===== src/rtl/mem_arb_pkg.sv =====
// Shared types and defaults for the two-client (icache/dcache) memory arbiter.
package mem_arb_pkg;

  localparam int DEF_ADDR_W = 28;
  localparam int DEF_DATA_W = 128;
  localparam int DEF_BEATS  = 4;

  localparam logic CLIENT_ICACHE = 1'b0;
  localparam logic CLIENT_DCACHE = 1'b1;

  typedef enum logic [1:0] {
    IDLE  = 2'd0,
    REQ   = 2'd1,
    WDATA = 2'd2,
    RRESP = 2'd3
  } arb_state_e;

endpackage


===== src/rtl/mem_arbiter_if.sv =====
// Memory request bundle: request handshake, write-data beats and read beats.
// The requester side is "master"; the arbiter faces clients as "slave" and memory as "master".
interface mem_arbiter_if
  import mem_arb_pkg::*;
#(
  parameter int ADDR_W = DEF_ADDR_W,
  parameter int DATA_W = DEF_DATA_W
);
  logic                  val;
  logic                  rdy;
  logic [ADDR_W-1:0]     addr;
  logic                  rw;
  logic                  data_valid;
  logic                  data_ready;
  logic [DATA_W-1:0]     data_bits;
  logic [DATA_W/8-1:0]   data_mask;
  logic                  resp_val;
  logic [DATA_W-1:0]     resp_data;

  modport master (
    output val, addr, rw, data_valid, data_bits, data_mask,
    input  rdy, data_ready, resp_val, resp_data
  );

  modport slave (
    input  val, addr, rw, data_valid, data_bits, data_mask,
    output rdy, data_ready, resp_val, resp_data
  );

endinterface


===== src/rtl/mem_arb_rr_pick.sv =====
// Two-way round-robin pick: on a tie the client not granted last time wins.
module mem_arb_rr_pick
  import mem_arb_pkg::*;
(
  input  logic val0,
  input  logic val1,
  input  logic last_grant,
  output logic grant
);

  always_comb begin
    grant = last_grant;
    if (val0 && val1) begin
      grant = ~last_grant;
    end else if (val0) begin
      grant = CLIENT_ICACHE;
    end else if (val1) begin
      grant = CLIENT_DCACHE;
    end
  end

endmodule


===== src/rtl/mem_arbiter.sv =====
// Single-outstanding memory arbiter between icache (req0) and dcache (req1).
// Optional per-client grant counters are built when MEM_ARB_PERF_EN is defined.
module mem_arbiter
  import mem_arb_pkg::*;
#(
  parameter int ADDR_W = DEF_ADDR_W,
  parameter int DATA_W = DEF_DATA_W,
  parameter int BEATS  = DEF_BEATS
)
(
  input  logic          clk,
  input  logic          reset,
  mem_arbiter_if.slave  req0,
  mem_arbiter_if.slave  req1,
  mem_arbiter_if.master mem,
  output logic          err_spurious_resp
`ifdef MEM_ARB_PERF_EN
  ,
  output logic [31:0]   perf_grant0,
  output logic [31:0]   perf_grant1
`endif
);

  localparam int CNT_W = (BEATS > 1) ? $clog2(BEATS) : 1;
  localparam logic [CNT_W-1:0] LAST_BEAT = CNT_W'(BEATS - 1);

  arb_state_e       state_q, state_d;
  logic             grant_q, grant_d;
  logic             last_grant_q, last_grant_d;
  logic [CNT_W-1:0] cnt_q, cnt_d;
  logic             err_q, err_d;
  logic             pick;

  logic                sel_val, sel_rw, sel_dvalid;
  logic [ADDR_W-1:0]   sel_addr;
  logic [DATA_W-1:0]   sel_dbits;
  logic [DATA_W/8-1:0] sel_dmask;

  logic in_req, in_wdata, in_rresp;
  logic is_c0, is_c1;
  logic mem_val, mem_dvalid, resp0_val, resp1_val;
  logic req_fire, wbeat_fire, rbeat;

  mem_arb_rr_pick u_pick (
    .val0       (req0.val),
    .val1       (req1.val),
    .last_grant (last_grant_q),
    .grant      (pick)
  );

  assign is_c0 = (grant_q == CLIENT_ICACHE);
  assign is_c1 = (grant_q == CLIENT_DCACHE);

  assign sel_val    = is_c1 ? req1.val        : req0.val;
  assign sel_rw     = is_c1 ? req1.rw         : req0.rw;
  assign sel_addr   = is_c1 ? req1.addr       : req0.addr;
  assign sel_dvalid = is_c1 ? req1.data_valid : req0.data_valid;
  assign sel_dbits  = is_c1 ? req1.data_bits  : req0.data_bits;
  assign sel_dmask  = is_c1 ? req1.data_mask  : req0.data_mask;

  assign in_req   = (state_q == REQ);
  assign in_wdata = (state_q == WDATA);
  assign in_rresp = (state_q == RRESP);

  assign req_fire   = in_req & sel_val & mem.rdy;
  assign wbeat_fire = in_wdata & sel_dvalid & mem.data_ready;
  assign rbeat      = in_rresp & mem.resp_val;

  // Address and data buses are zeroed whenever their qualifying valid is low.
  assign mem_val         = in_req & sel_val;
  assign mem.val         = mem_val;
  assign mem.addr        = mem_val ? sel_addr : '0;
  assign mem.rw          = mem_val & sel_rw;
  assign mem_dvalid      = in_wdata & sel_dvalid;
  assign mem.data_valid  = mem_dvalid;
  assign mem.data_bits   = mem_dvalid ? sel_dbits : '0;
  assign mem.data_mask   = mem_dvalid ? sel_dmask : '0;

  assign req0.rdy        = in_req & is_c0 & mem.rdy;
  assign req1.rdy        = in_req & is_c1 & mem.rdy;
  assign req0.data_ready = in_wdata & is_c0 & mem.data_ready;
  assign req1.data_ready = in_wdata & is_c1 & mem.data_ready;

  assign resp0_val       = rbeat & is_c0;
  assign resp1_val       = rbeat & is_c1;
  assign req0.resp_val   = resp0_val;
  assign req1.resp_val   = resp1_val;
  assign req0.resp_data  = resp0_val ? mem.resp_data : '0;
  assign req1.resp_data  = resp1_val ? mem.resp_data : '0;

  assign err_spurious_resp = err_q;

  always_comb begin
    state_d      = state_q;
    grant_d      = grant_q;
    last_grant_d = last_grant_q;
    cnt_d        = cnt_q;
    err_d        = err_q | (mem.resp_val & ~in_rresp);
    case (state_q)
      IDLE: begin
        if (req0.val || req1.val) begin
          grant_d      = pick;
          last_grant_d = pick;
          state_d      = REQ;
        end
      end
      REQ: begin
        if (req_fire) begin
          state_d = sel_rw ? WDATA : RRESP;
          cnt_d   = '0;
        end
      end
      WDATA: begin
        if (wbeat_fire) begin
          cnt_d = (cnt_q == LAST_BEAT) ? '0 : cnt_q + 1'b1;
          if (cnt_q == LAST_BEAT) state_d = IDLE;
        end
      end
      RRESP: begin
        if (rbeat) begin
          cnt_d = (cnt_q == LAST_BEAT) ? '0 : cnt_q + 1'b1;
          if (cnt_q == LAST_BEAT) state_d = IDLE;
        end
      end
      default: state_d = IDLE;
    endcase
  end

  // Last grant resets to dcache so icache wins the first tie.
  always_ff @(posedge clk or negedge reset) begin
    if (!reset) begin
      state_q      <= IDLE;
      grant_q      <= CLIENT_ICACHE;
      last_grant_q <= CLIENT_DCACHE;
      cnt_q        <= '0;
      err_q        <= 1'b0;
    end else begin
      state_q      <= state_d;
      grant_q      <= grant_d;
      last_grant_q <= last_grant_d;
      cnt_q        <= cnt_d;
      err_q        <= err_d;
    end
  end

`ifdef MEM_ARB_PERF_EN
  logic [31:0] perf0_q, perf0_d, perf1_q, perf1_d;

  always_comb begin
    perf0_d = perf0_q;
    perf1_d = perf1_q;
    if (req_fire && is_c0 && (perf0_q != '1)) perf0_d = perf0_q + 32'd1;
    if (req_fire && is_c1 && (perf1_q != '1)) perf1_d = perf1_q + 32'd1;
  end

  always_ff @(posedge clk or negedge reset) begin
    if (!reset) begin
      perf0_q <= '0;
      perf1_q <= '0;
    end else begin
      perf0_q <= perf0_d;
      perf1_q <= perf1_d;
    end
  end

  assign perf_grant0 = perf0_q;
  assign perf_grant1 = perf1_q;
`endif

endmodule


===== src/flat_wrapper.sv =====
// flat-port wrapper written by rule: the top's interface ports become plain ports
module mem_arbiter_flat import mem_arb_pkg::*;
#(
  parameter int ADDR_W = DEF_ADDR_W,
  parameter int DATA_W = DEF_DATA_W,
  parameter int BEATS  = DEF_BEATS
)
  (clk, reset, err_spurious_resp, req0_val, req0_addr, req0_rw, req0_data_valid, req0_data_bits, req0_data_mask, req0_rdy, req0_data_ready, req0_resp_val, req0_resp_data, req1_val, req1_addr, req1_rw, req1_data_valid, req1_data_bits, req1_data_mask, req1_rdy, req1_data_ready, req1_resp_val, req1_resp_data, mem_val, mem_addr, mem_rw, mem_data_valid, mem_data_bits, mem_data_mask, mem_rdy, mem_data_ready, mem_resp_val, mem_resp_data);
  mem_arbiter_if #(.ADDR_W(ADDR_W), .DATA_W(DATA_W)) req0_i ();
  mem_arbiter_if #(.ADDR_W(ADDR_W), .DATA_W(DATA_W)) req1_i ();
  mem_arbiter_if #(.ADDR_W(ADDR_W), .DATA_W(DATA_W)) mem_i ();
  input  logic clk;
  input  logic reset;
  output logic err_spurious_resp;
  input wire logic [$bits(req0_i.val)-1:0] req0_val;
  input wire logic [$bits(req0_i.addr)-1:0] req0_addr;
  input wire logic [$bits(req0_i.rw)-1:0] req0_rw;
  input wire logic [$bits(req0_i.data_valid)-1:0] req0_data_valid;
  input wire logic [$bits(req0_i.data_bits)-1:0] req0_data_bits;
  input wire logic [$bits(req0_i.data_mask)-1:0] req0_data_mask;
  output wire logic [$bits(req0_i.rdy)-1:0] req0_rdy;
  output wire logic [$bits(req0_i.data_ready)-1:0] req0_data_ready;
  output wire logic [$bits(req0_i.resp_val)-1:0] req0_resp_val;
  output wire logic [$bits(req0_i.resp_data)-1:0] req0_resp_data;
  input wire logic [$bits(req1_i.val)-1:0] req1_val;
  input wire logic [$bits(req1_i.addr)-1:0] req1_addr;
  input wire logic [$bits(req1_i.rw)-1:0] req1_rw;
  input wire logic [$bits(req1_i.data_valid)-1:0] req1_data_valid;
  input wire logic [$bits(req1_i.data_bits)-1:0] req1_data_bits;
  input wire logic [$bits(req1_i.data_mask)-1:0] req1_data_mask;
  output wire logic [$bits(req1_i.rdy)-1:0] req1_rdy;
  output wire logic [$bits(req1_i.data_ready)-1:0] req1_data_ready;
  output wire logic [$bits(req1_i.resp_val)-1:0] req1_resp_val;
  output wire logic [$bits(req1_i.resp_data)-1:0] req1_resp_data;
  output wire logic [$bits(mem_i.val)-1:0] mem_val;
  output wire logic [$bits(mem_i.addr)-1:0] mem_addr;
  output wire logic [$bits(mem_i.rw)-1:0] mem_rw;
  output wire logic [$bits(mem_i.data_valid)-1:0] mem_data_valid;
  output wire logic [$bits(mem_i.data_bits)-1:0] mem_data_bits;
  output wire logic [$bits(mem_i.data_mask)-1:0] mem_data_mask;
  input wire logic [$bits(mem_i.rdy)-1:0] mem_rdy;
  input wire logic [$bits(mem_i.data_ready)-1:0] mem_data_ready;
  input wire logic [$bits(mem_i.resp_val)-1:0] mem_resp_val;
  input wire logic [$bits(mem_i.resp_data)-1:0] mem_resp_data;
  assign req0_i.val = req0_val;
  assign req0_i.addr = req0_addr;
  assign req0_i.rw = req0_rw;
  assign req0_i.data_valid = req0_data_valid;
  assign req0_i.data_bits = req0_data_bits;
  assign req0_i.data_mask = req0_data_mask;
  assign req0_rdy = req0_i.rdy;
  assign req0_data_ready = req0_i.data_ready;
  assign req0_resp_val = req0_i.resp_val;
  assign req0_resp_data = req0_i.resp_data;
  assign req1_i.val = req1_val;
  assign req1_i.addr = req1_addr;
  assign req1_i.rw = req1_rw;
  assign req1_i.data_valid = req1_data_valid;
  assign req1_i.data_bits = req1_data_bits;
  assign req1_i.data_mask = req1_data_mask;
  assign req1_rdy = req1_i.rdy;
  assign req1_data_ready = req1_i.data_ready;
  assign req1_resp_val = req1_i.resp_val;
  assign req1_resp_data = req1_i.resp_data;
  assign mem_val = mem_i.val;
  assign mem_addr = mem_i.addr;
  assign mem_rw = mem_i.rw;
  assign mem_data_valid = mem_i.data_valid;
  assign mem_data_bits = mem_i.data_bits;
  assign mem_data_mask = mem_i.data_mask;
  assign mem_i.rdy = mem_rdy;
  assign mem_i.data_ready = mem_data_ready;
  assign mem_i.resp_val = mem_resp_val;
  assign mem_i.resp_data = mem_resp_data;
  mem_arbiter #(.ADDR_W(ADDR_W), .DATA_W(DATA_W), .BEATS(BEATS)) u_core (.clk(clk), .reset(reset), .req0(req0_i), .req1(req1_i), .mem(mem_i), .err_spurious_resp(err_spurious_resp));
endmodule

===== config.mk =====
export PLATFORM = ihp-sg13g2
export DESIGN_NAME = mem_arbiter_flat
export DESIGN_NICKNAME = d
export VERILOG_FILES = /design/src/rtl/mem_arb_pkg.sv /design/src/rtl/mem_arbiter_if.sv /design/src/rtl/mem_arb_rr_pick.sv /design/src/rtl/mem_arbiter.sv /design/src/flat_wrapper.sv
export SDC_FILE = /design/constraint.sdc
export NUM_CORES = 1
export LEC_CHECK = 0
export BUFFER_PORTS_ARGS = -buffer_cell sg13g2_buf_2
export CAP_MARGIN = 20
export CELL_PAD_IN_SITES_DETAIL_PLACEMENT = 1
export CELL_PAD_IN_SITES_GLOBAL_PLACEMENT = 2
export CORE_AREA = 17 17 297 300
export DETAILED_ROUTE_END_ITERATION = 10
export DIE_AREA = 0 0 314 317
export GPL_TIMING_DRIVEN = 0
export HOLD_SLACK_MARGIN = 0.03
export PLACE_DENSITY = 0.75
export REMOVE_ABC_BUFFERS = 1
export SETUP_SLACK_MARGIN = 0.1
export SLEW_MARGIN = 10
export SYNTH_ARGS = -nofsm -noshare
export SYNTH_HDL_FRONTEND = slang
export SYNTH_SLANG_ARGS = --single-unit

===== constraint.sdc =====
create_clock -name clk -period 1.4 [get_ports clk]
set_input_delay 0.21 -clock clk [delete_from_list [all_inputs] [get_ports clk]]
set_output_delay 0.21 -clock clk [all_outputs]
set_load 0.05 [all_outputs]

# Yosys cells after proc, flatten, opt, wreduce, memory -nomap -nowiden
# Index checks and enable logic that the tools add are counted.
# totals
reg_bits	7
input_bits	483
out_inout_bits	438
word_cells	68
# op_classes
add_sub_neg	1
n_eq_ne	8
mux	26
bitwise	21
n_reduce_logical	7
# op_table
operator	n
$mux 128	4
$mux 28	2
$mux 16	2
$mux 2	9
$and 1x1->1	17
$pmux 2 s4	1
$reduce_and 4->1	2
$mux 1	7
$eq 2x2->1 const B	3
$ne 2x2->1 const B	3
$pmux 2 s3	1
$not 1->1	3
$reduce_bool 3->1	1
$add 2x1->2 const B	1
$eq 2x1->1 const B	1
$logic_not 2->1	1
$ne 2x1->1 const B	1
$reduce_and 2->1	1
$logic_and 1x1->1	1
$logic_or 1x1->1	1
$or 1x1->1	1

# Depth between registers and ports, before layout
# Gate-level depths: netlist of run 1.
# depth
word_depth	5
depth_mapped	8
ltp_nobuf	4

# Cells and area by module
# Synthesis of run 1 repeated with hierarchy kept, for this count alone.
# unflattened
hier_cells	919
area_unflattened_um2	8794.4
# by_module_without_submodules
mod	n_inst	cells_per_inst	area_per_inst_um2	seq_area_each_um2
mem_arbiter	1	917	8770.8	342.9
mem_arb_rr_pick	1	2	23.6	0.0

# Worst setup path after synthesis of run 1
# OpenSTA, ideal clock, no wires.
# synth_timing
kind	register -> output
start	reg u_core.grant_q
end	out mem_data_bits[100]
arrival_ps	1027
required_ps	1190
path_slack_ps	163
stages_incl_launch_ff	8
path_buffers	4
cell_sequence	dfrbpq_1 > buf_8 > mux2_1 > nand2_1 > buf_4 > buf_8 > buf_8 > nor2_1
# synth_between
elab_chain_len	3
word_cells_on_any_way	4
cone_classes	mux: 3; bitwise: 1
# synth_lines
item	line_no	source
start, declared	mem_arbiter.sv:28	logic grant_q, grant_d;
start signal, assigned	mem_arbiter.sv:139	grant_q <= grant_d;
$mux 1	mem_arbiter.sv:57	assign sel_dvalid = is_c1 ? req1.data_valid : req0.data_valid;
$and 1x1->1	mem_arbiter.sv:74	assign mem_dvalid = in_wdata & sel_dvalid;
$mux 128 *	mem_arbiter.sv:76	assign mem.data_bits = mem_dvalid ? sel_dbits : '0;
end, declared	flat_wrapper.sv:39	output wire logic [$bits(mem_i.data_bits)-1:0] mem_data_bits;
# Mark *: on every way between the ends. The rest lies on a longest branch, timed or not.

# Worst setup path in the final report of run 1
# layout_timing
start	reg u_core.grant_q
end	out mem_data_bits[87]
# The elaborated chain is that of the path after synthesis.

==> results of run 1 <==
## power breakdown
part	internal, mW	switching (mW)
clock network	0.313	0.0715
logic	6.51	6.70
registers	0.391	0.0689
total	7.21	6.84
## cells in the mapped netlist, types with 3 or more instances
library cell | instances | area (µm²)
and2_1 | 429 | 3890
nor2_1 | 179 | 1300
a21oi_1 | 175 | 1590
buf_8 | 35 | 826
buf_1 | 34 | 247
buf_2 | 17 | 154
nand2_1 | 8 | 58.1
dfrbpq_1 | 7 | 343
mux2_1 | 4 | 72.6
a21o_1 | 3 | 38.1
buf_4 | 3 | 43.5
nand3_1 | 3 | 27.2
nor2b_1 | 3 | 27.2
o21ai_1 | 3 | 27.2
## metrics by stage
stage,hold WS [ns],setup WS [ns],std cells,TNS [ns]
global placement,0.277,-7.64,1748,-2478.73
floorplan,0.270,-3.87,828,-1338.83
detailed placement,0.282,-1.56,1890,-405.11
finish,0.281,-0.239,1951,-55.66
global route,0.295,-0.333,1951,-99.38
CTS,0.271,-0.260,1925,-63.57
## registers in the layout, summed over array words and instances, names as in the netlist
name and count:
u_core.state_q 2, u_core.cnt_q 2, u_core.err_spurious_resp 1, u_core.last_grant_q 1, u_core.grant_q 1
## how the worst min path moves through the flow
stage                                          end                      from  cells past startpoint
final                     u_core.err_spurious_resp  u_core.err_spurious_resp                      1
after global routing      u_core.err_spurious_resp  u_core.err_spurious_resp                      1
after floorplan                u_core.last_grant_q       u_core.last_grant_q                      1
after CTS                      u_core.last_grant_q                  req0_val                      3
after detailed placement  u_core.err_spurious_resp  u_core.err_spurious_resp                      1
after global placement    u_core.err_spurious_resp  u_core.err_spurious_resp                      1
## routing by layer
| layer | part of all wire [%] | wire [µm] | vias to the layer above | GRT usage, % |
|---|---|---|---|---|
| Metal5 | 0.046 | 43 | - | 0 |
| Metal4 | 6.0 | 5680 | 8 | 1.01 |
| Metal3 | 42 | 39100 | 394 | 16.9 |
| Metal2 | 52 | 49200 | 5442 | 27.4 |
| Metal1 | - | - | 4962 | - |
## cell usage in the layout (no fill, tap or decap), drive strengths merged, types with 4 or more instances in the layout
cell type	synthesis	final
dfrbpq	7	7
nand2	8	8
and2	429	429
mux2	4	4
a21oi	176	176
buf	89	1122
nor2	181	181
inv	4	5
a21o	4	4
## area by class of cell
cell class              instances  area share (%)
clock buffers                   3           0.505
clock inverters                 1          0.0202
inverters                       4           0.202
multi-input cells             817            29.4
flip-flops and latches          7            1.28
repair buffers               1119            68.6
## cell families after synthesis
| family | share of synthesized area, % |
|---|---|
| DFF | 3.90 |
| AOI/OAI and AO/OA | 19.4 |
| buffers and inverters | 14.7 |
| muxes | 0.826 |
| and+or+nand+nor | 61.1 |
## timing repair
item,4_1_cts,5_1_grt
pin swaps,202,61
hold buffers,0,0
setup buffers,32,26
setup endpoints to repair,441,440
resized for setup,1198,192
==> metrics.csv, run 1 <==
stage;metric;value;unit
worst_setup_path;r2r_end;u_core.cnt_q[1];
die;row_count;74;
worst_setup_path;crit_top_cell;buf_8;
grt;grt_pass1_vias;11061;
finish;drive_gt1_share;67.7;%
worst_setup_path;reg2reg_from;u_core.grant_q;
grt;track_usage;11.1;%
cts;h-tree-depth;1;
cts;cts_tree;done;
timing;fmax;610;MHz
worst_setup_path;crit_buf_inv;8;
place;place_congestion;0.670;
pwr;p_leak;3450;nW
finish;fillers;5671;
worst_setup_path;crit_slowest_cell;dfrbpq_2;
timing;skew;0.0000699;ns
outcome;violations;negative setup slack;
finish;finalInstanceArea;27000;µm²
timing;setup_violations;426;
drt;first_pass_iters;4;
grt;grt_max_degree;9;
worst_setup_path;path_cells;buf_8 -> buf_16 -> buf_8 -> mux2_1 -> nand2_2 -> buf_16 -> buf_1 -> buf_8 -> buf_16 -> nor2_2 -> buf_8;
finish;final_util;34.5;%
logic_synthesis;ys_seq_elements;7;
drt;wl_per_cell;48.2;µm
place;hpwlAfterDp;76500;µm
worst_setup_path;cp.arrival;1.43;ns
worst_setup_path;critical_path_class;register to output port;
logic_synthesis;synth_flop_cell;dfrbpq_1;
pwr;total_power;14.1;mW
logic_synthesis;yosysWarnings;1;
timing;setup_ws;-0.239;ns
cts;ctsRootBufferMaster;buf_16;
finish;diodes;0;
drt;num_vias;10806;
logic_synthesis;ys_seq_area_share;3.90;%
place;place_area;16900;µm²
worst_setup_path;cpPeakStageDelay;0.22;ns
die;start_util;11.2;%
worst_setup_path;reg2reg_depth;9;
timing;timing.final.max_slew_violations;0;
logic_synthesis;syn_area_per_cell;9.58;µm²
finish;register_area;347;µm²
drt;routed_wl;94000;µm
worst_setup_path;cp-end-kind;output port;
worst_setup_path;critPathTopFamily;buffers and inverters;
drt;first_iter_violations;687;
die;tap_cells;0;
cts;clkLatencyLatePin;0.12;ns
worst_setup_path;start_kind;register;
cts;clockBufferDepth;2;
drt;viasPerCell;5.54;
cts;numCtsBuffers;3;
grt;grt_pass1_wl;116000;µm
grt;overflow;0;
die;core;78100;µm²
timing;fanout_violations;0;
pwr;peakVddDrop;9.38;mV
timing;finalHoldViolations;0;
logic_synthesis;synthCells;917;
place;numPortBuffers;920;
logic_synthesis;netlist_area;8780;µm²
worst_setup_path;cp.required;1.19;ns
pwr;power.density;521;nW/µm²
timing;min_period;1.64;ns
worst_setup_path;crit_end;mem_data_bits[87];
logic_synthesis;synthDistinctLibCells;25;
finish;syn_to_final_growth;207;%
worst_setup_path;cp_num_cells;11;
timing;worstMarginPinSlew;0.377;ns
die;die_w;314;µm
die;die_h;317;µm
outcome;status;finished, violations left;
worst_setup_path;reg2reg_slack;-0.12;ns
finish;layout.nets;2435;
cts;clk_pin_slew;0.02;ns
worst_setup_path;crit_path_start;u_core.grant_q;
die;die_area;99500;µm²
worst_setup_path;cp_max_fo;8;
timing;slew_headroom;85.0;%
cts;clock-sinks;7;
die;io_pins;921;
finish;multi_input_area;7920;µm²
drt;ant_nets;0;
grt;grt_antenna_before_repair;4;
timing;grt_setup_unrepaired;true;
run;maxCapViolations;0;
drt;drc;0;
hold_path;hold_path.class;register to register;
timing;fin_crit_sh;117;%
No activity file was read; power rests on OpenSTA's default activity.
==> run 2: changes to the inputs <==
- CORE_AREA: 17 17 297 300 -> default
- CORE_MARGIN: default -> 20
- CORE_UTILIZATION: default -> 12
- DIE_AREA: 0 0 314 317 -> default
- PLACE_DENSITY: 0.75 -> default
- PLACE_DENSITY_LB_ADDON: default -> 0.3
- SKIP_CTS_REPAIR_TIMING: default -> 1
==> run 2 against run 1 <==
  * The run still ends with negative setup slack unresolved
  * Final cell count is 1.3% lower
  * Clock power is 42% lower
  * Hold slack worse by 0.00085 ns
  * Routed wire length is 1.3% lower
  * Die area is 3.1% lower
  * Flip-flop and latch count stayed put
  * Critical path depth is 2 higher
  * Maximum frequency is 6.0% higher
  * Sequential power is 4.6% lower
==> metrics.csv, run 2 (same netlist as run 1, synthesis figures left out) <==
stage;metric;value;unit;change
timing;skew;0.00101;ns;+0.000939 ns
timing;worstMarginPinSlew;0.353;ns;-0.0243 ns
worst_setup_path;cp_max_fo;8;;unchanged
drt;routed_wl;92700;µm;-1.3%
cts;clk_pin_slew;0.02;ns;about the same
die;die_w;311;µm;-1.1%
drt;first_pass_iters;4;;unchanged
timing;grt_setup_unrepaired;true;;
worst_setup_path;path_cells;buf_8 -> buf_16 -> inv_16 -> buf_16 -> nor2_2 -> buf_8 -> buf_16 -> buf_16 -> buf_16 -> buf_16 -> buf_16 -> and2_1 -> buf_8;;
drt;wl_per_cell;48.2;µm;about the same
pwr;total_power;12.6;mW;-10%
grt;grt_pass1_wl;113000;µm;-3.3%
finish;drive_gt1_share;64.6;%;-3.1 points
worst_setup_path;cpPeakStageDelay;0.20;ns;-0.02 ns
finish;syn_to_final_growth;183;%;
cts;numCtsBuffers;3;;unchanged
worst_setup_path;crit_slowest_cell;dfrbpq_2;;
grt;track_usage;11.4;%;+0.32 points
timing;fanout_violations;0;;unchanged
place;numPortBuffers;920;;unchanged
place;place_congestion;0.771;;+15%
timing;finalHoldViolations;0;;unchanged
worst_setup_path;cp-end-kind;output port;;
die;core;71500;µm²;-8.5%
place;hpwlAfterDp;82300;µm;+7.5%
finish;reg_top3;u_core.cnt_q: 2 flops, u_core.state_q: 2 flops;;
pwr;power.density;508;nW/µm²;-2.5%
worst_setup_path;crit_top_cell;buf_16;;
finish;layout_common_cells;638 x buf_2, 426 x and2_1, 366 x buf_8;;
cts;ctsRootBufferMaster;buf_8;;
drt;viasPerCell;5.41;;-2.3%
die;die_area;96400;µm²;-3.1%
drt;num_vias;10418;;-3.6%
finish;multi_input_area;7780;µm²;-1.7%
grt;grt_pass1_vias;10213;;-7.7%
drt;first_iter_violations;593;;-14%
outcome;violations;negative setup slack;;
worst_setup_path;crit_buf_inv;11;;+3
cts;cts_tree;done;;
finish;layout.nets;2408;;-1.1%
worst_setup_path;cp.required;1.19;ns;about the same
timing;min_period;1.55;ns;-0.0933 ns
die;row_count;70;;-5.4%
grt;overflow;0;;unchanged
finish;mostFrequentLayoutCell;buf_2;;
cts;clkLatencyLatePin;0.13;ns;about the same
run;maxCapViolations;0;;unchanged
finish;fin_cells;1925;;-1.3%
worst_setup_path;critPathTopFamily;buffers and inverters;;
grt;grt_antenna_before_repair;0;;-4
drt;ant_nets;0;;unchanged
timing;setup_violations;247;;-42%
place;numPlacedInstances;1890;;unchanged
hold_path;hold_path.class;register to register;;
worst_setup_path;cp.arrival;1.34;ns;-0.09 ns
worst_setup_path;start_kind;register;;
timing;finalSetupTns;-12.46;ns;+43.20 ns
timing;timing.final.max_slew_violations;0;;unchanged
die;die_h;311;µm;-2.0%
die;io_pins;921;;unchanged
worst_setup_path;critical_path_class;register to output port;;
finish;register_area;348;µm²;+0.52%
timing;fin_crit_sh;110;%;-6.7 points
timing;setup_ws;-0.146;ns;+0.0933 ns
timing;slew_headroom;85.9;%;+0.97 points
pwr;p_leak;3090;nW;-10%
pwr;peakVddDrop;8.48;mV;-9.6%
die;tap_cells;0;;unchanged
cts;h-tree-depth;1;;unchanged
outcome;status;finished, violations left;;
timing;fmax;647;MHz;+6.0%
cts;clock-sinks;7;;unchanged
cts;clockBufferDepth;2;;unchanged
finish;fillers;5361;;-5.5%
drt;drc;0;;unchanged
place;dp_slack;-1.06;ns;+0.498 ns
die;start_util;12.3;%;+1.0 points
grt;grt_max_degree;9;;unchanged
-- run 2: changes by cell type in the layout (fill, tap and decap cells not counted), moves of 6 or more --
cell / previous run / this run
and2_1: 382 / 426
and2_2: 47 / 3
buf_1: 42 / 33
buf_16: 59 / 37
buf_2: 563 / 638
buf_4: 27 / 21
buf_8: 431 / 366
nor2_1: 10 / 24
nor2_2: 171 / 157
-- run 2: metal layers --
layer | GRT usage [%] | wire [µm] | part of all wire (%) | up-vias
Metal2 | 28.1 | 49600 | 54 | 5238
Metal5 | 0.180 | 324 | 0.35 | -
Metal3 | 17.8 | 39400 | 43 | 263
Metal1 | - | - | - | 4901
Metal4 | 0.514 | 3320 | 3.6 | 16
-- run 2: layout make-up --
class	instances	area share, %
clock buffers	3	0.285
diodes	1	0.0219
clock inverters	1	0.0219
flip-flops and latches	7	1.40
multi-input cells	817	31.3
repair buffers	1092	66.7
inverters	4	0.212
-- run 2: worst paths after layout --
check                                         startpoint                  endpoint  slack (ns)  cells past startpoint
worst max-delay path                      u_core.grant_q        req1_resp_data[82]       -0.15                     13
worst min-delay path            u_core.err_spurious_resp  u_core.err_spurious_resp        0.28                      1
worst max register to register            u_core.grant_q           u_core.cnt_q[0]        0.16                      6
worst min register to register  u_core.err_spurious_resp  u_core.err_spurious_resp        0.28                      1
max in group asynchronous                          reset           u_core.cnt_q[0]        1.05                      1
min in group asynchronous                          reset         u_core.state_q[0]        0.33                      1
-- run 2: metrics by stage --
stage          instance area (µm²)  hold slack (ns)  util [%]
6_report                     24800            0.281      34.7
3_3_place_gp                 15900            0.274      22.2
2_1_floorplan                 7510            0.270         -
3_5_place_dp                 16900            0.279      23.6
4_1_cts                      17000            0.273      23.7
5_1_grt                      24800            0.281      34.7
-- run 2: where the power goes --
| group | internal, mW | switching, mW | total [mW] |
|---|---|---|---|
| registers | 0.393 | 0.0459 | 0.439 |
| logic | 5.67 | 6.29 | 12.0 |
| clock network | 0.159 | 0.0623 | 0.224 |
==> run 3: changes to the inputs <==
- CORE_ASPECT_RATIO: default -> 0.6
==> run 3 against run 2 <==
  * The flow still finishes with violations (negative setup slack)
  * Non-clock buffer count shrank 15
  * Flip-flop and latch count is the same
  * Sequential share of layout area grew 0.13 points
  * Critical endpoint is now req1_resp_data[90]
==> metrics.csv, run 3 (same netlist as run 1, synthesis figures left out) <==
stage;metric;value;unit;change
outcome;status;finished, violations left;;
outcome;violations;negative setup slack;;
die;die_h;250;µm;-20%
finish;drive_gt1_share;61.2;%;-3.4 points
drt;viasPerCell;5.34;;-1.4%
die;row_count;54;;-23%
timing;hold_ws;0.280;ns;-0.000287 ns
timing;setup_ws;-0.147;ns;-0.000800 ns
place;hpwlAfterDp;84100;µm;+2.2%
finish;syn_to_final_growth;157;%;
worst_setup_path;cpPeakStageDelay;0.19;ns;about the same
cts;clkLatencyLatePin;0.12;ns;about the same
worst_setup_path;crit_top_cell;buf_16;;
finish;mostFrequentLayoutCell;buf_2;;
timing;finalHoldViolations;0;;unchanged
timing;fanout_violations;0;;unchanged
die;start_util;12.3;%;+0.048 points
drt;first_iter_violations;518;;-13%
place;place_congestion;0.625;;-19%
timing;skew;0.000672;ns;-0.000336 ns
cts;h-tree-depth;1;;unchanged
pwr;power.density;519;nW/µm²;+2.2%
finish;layout_common_cells;696 x buf_2, 400 x and2_1, 239 x buf_8;;
worst_setup_path;critPathTopFamily;buffers and inverters;;
drt;wl_metal4;1890;µm;-43%
timing;setup_violations;371;;+50%
drt;ant_nets;0;;unchanged
pwr;peakVddDrop;8.04;mV;-5.2%
worst_setup_path;path_cells;buf_8 -> nand3_1 -> buf_1 -> nor2_2 -> buf_8 -> buf_16 -> buf_16 -> buf_16 -> buf_16 -> and2_1 -> buf_8;;
pwr;pwr-share-comb;92.8;%;-1.9 points
drt;wl_per_cell;48.2;µm;+0.13%
timing;fmax;647;MHz;about the same
die;tap_cells;0;;unchanged
grt;overflow;0;;unchanged
die;core;71200;µm²;-0.39%
worst_setup_path;cp_max_fo;8;;unchanged
finish;layout.nets;2393;;-0.62%
pwr;p_leak;3150;nW;+1.9%
worst_setup_path;critical_path_class;register to output port;;
finish;diodes;0;;-1
finish;fillers;5476;;+2.1%
pwr;seqPwrFrac;3.8;%;+0.3 points
pwr;p_clk_share;3.4;%;+1.6 points
grt;grt_pass1_vias;10313;;+0.98%
timing;timing.final.max_slew_violations;0;;unchanged
timing;slew_headroom;84.9;%;-1.0 points
worst_setup_path;reg2reg_slack;0.05;ns;-0.11 ns
run;maxCapViolations;0;;unchanged
drt;drc;0;;unchanged
grt;track_usage;11.3;%;-0.095 points
die;io_pins;921;;unchanged
timing;min_period;1.55;ns;+0.000800 ns
hold_path;hold_path.class;register to register;;
cts;clockBufferDepth;2;;unchanged
grt;grt_pass1_wl;113000;µm;+0.60%
worst_setup_path;cp.arrival;1.34;ns;about the same
cts;numCtsBuffers;3;;unchanged
pwr;total_power;11.7;mW;-7.1%
place;numPortBuffers;920;;unchanged
finish;multi_input_area;7530;µm²;-3.3%
drt;routed_wl;92100;µm;-0.70%
timing;grt_setup_unrepaired;true;;
drt;first_pass_iters;4;;unchanged
die;die_area;97100;µm²;+0.74%
finish;reg_top3;u_core.cnt_q: 2 flops, u_core.state_q: 2 flops;;
worst_setup_path;cp.required;1.19;ns;about the same
finish;register_area;347;µm²;-0.52%
pwr;p_switching;6.20;mW;-3.1%
drt;route.metal3.wl;35200;µm;-11%
cts;ctsRootBufferMaster;buf_16;;
worst_setup_path;start_kind;register;;
worst_setup_path;crit_buf_inv;8;;-3
timing;fin_crit_sh;110;%;about the same
drt;drt-metal2-wl;55000;µm;+11%
grt;grt_antenna_before_repair;0;;unchanged
die;die_w;389;µm;+25%
timing;worstMarginPinSlew;0.378;ns;+0.0251 ns
worst_setup_path;crit_slowest_cell;dfrbpq_2;;
drt;num_vias;10191;;-2.2%
cts;cts_tree;done;;
cts;clk_pin_slew;0.02;ns;about the same
pwr;swShare;52.8;%;+2.2 points
worst_setup_path;cp-end-kind;output port;;
grt;grt_max_degree;9;;unchanged
pwr;internal_power;5.53;mW;-11%
cts;clock-sinks;7;;unchanged
## run 3: cell types whose count changed in the layout (fill, tap and decap cells not counted), moves of 2 or more
| cell | before | now |
|---|---|---|
| a21oi_1 | 164 | 167 |
| a21oi_2 | 12 | 9 |
| and2_1 | 426 | 400 |
| and2_2 | 3 | 29 |
| buf_1 | 33 | 35 |
| buf_16 | 37 | 28 |
| buf_2 | 638 | 696 |
| buf_4 | 21 | 82 |
| buf_8 | 366 | 239 |
| nor2_1 | 24 | 103 |
| nor2_2 | 157 | 78 |
## run 3: final cells by class
cell class                      count  share of cell area (%)
Inverter                            4                   0.233
Sequential cell                     7                    1.53
Multi-Input combinational cell    817                    33.3
Clock inverter                      1                  0.0241
Clock buffer                        3                   0.602
Timing Repair Buffer             1077                    64.3
## run 3: stage by stage
step                cell area, µm²  utilization [%]  setup TNS (ns)  setup WS [ns]  cells
finish                       22600             31.7          -22.64         -0.147   1909
global route                 22600             31.7          -62.89         -0.247   1909
CTS                          17000             23.8         -392.07          -1.49   1888
detailed placement           16800             23.7         -328.83          -1.35   1884
global placement             15900             22.3        -2543.07          -7.91   1748
floorplan                     7510                -        -1338.83          -3.87    828
## run 3: path summary, 6_finish.rpt
kind,start,to,cells after the start
setup / recovery,u_core.state_q[0],req1_resp_data[90],11
hold / removal,u_core.err_spurious_resp,u_core.err_spurious_resp,1
setup reg to reg,u_core.grant_q,u_core.cnt_q[0],7
hold reg to reg,u_core.err_spurious_resp,u_core.err_spurious_resp,1
max in group asynchronous,reset,u_core.state_q[0],1
min in group asynchronous,reset,u_core.state_q[1],1
## run 3: power groups by stage
stage          clock, mW  sequential [mW]  combinational (mW)
6_report           0.400            0.441                10.9
4_1_cts            0.401            0.430                8.04
3_5_place_dp           0            0.431                8.01
3_3_place_gp           0            0.636                5.65
2_1_floorplan          0            0.629                4.38
5_1_grt            0.409            0.449                11.6
## run 3: per-layer routing
| layer | track usage, % | share of wire [%] | vias up |
|---|---|---|---|
| Metal1 | - | - | 4879 |
| Metal2 | 30.5 | 60 | 5129 |
| Metal3 | 16.2 | 38 | 183 |
| Metal4 | 0.123 | 2.1 | 0 |
| Metal5 | 0 | 0 | - |
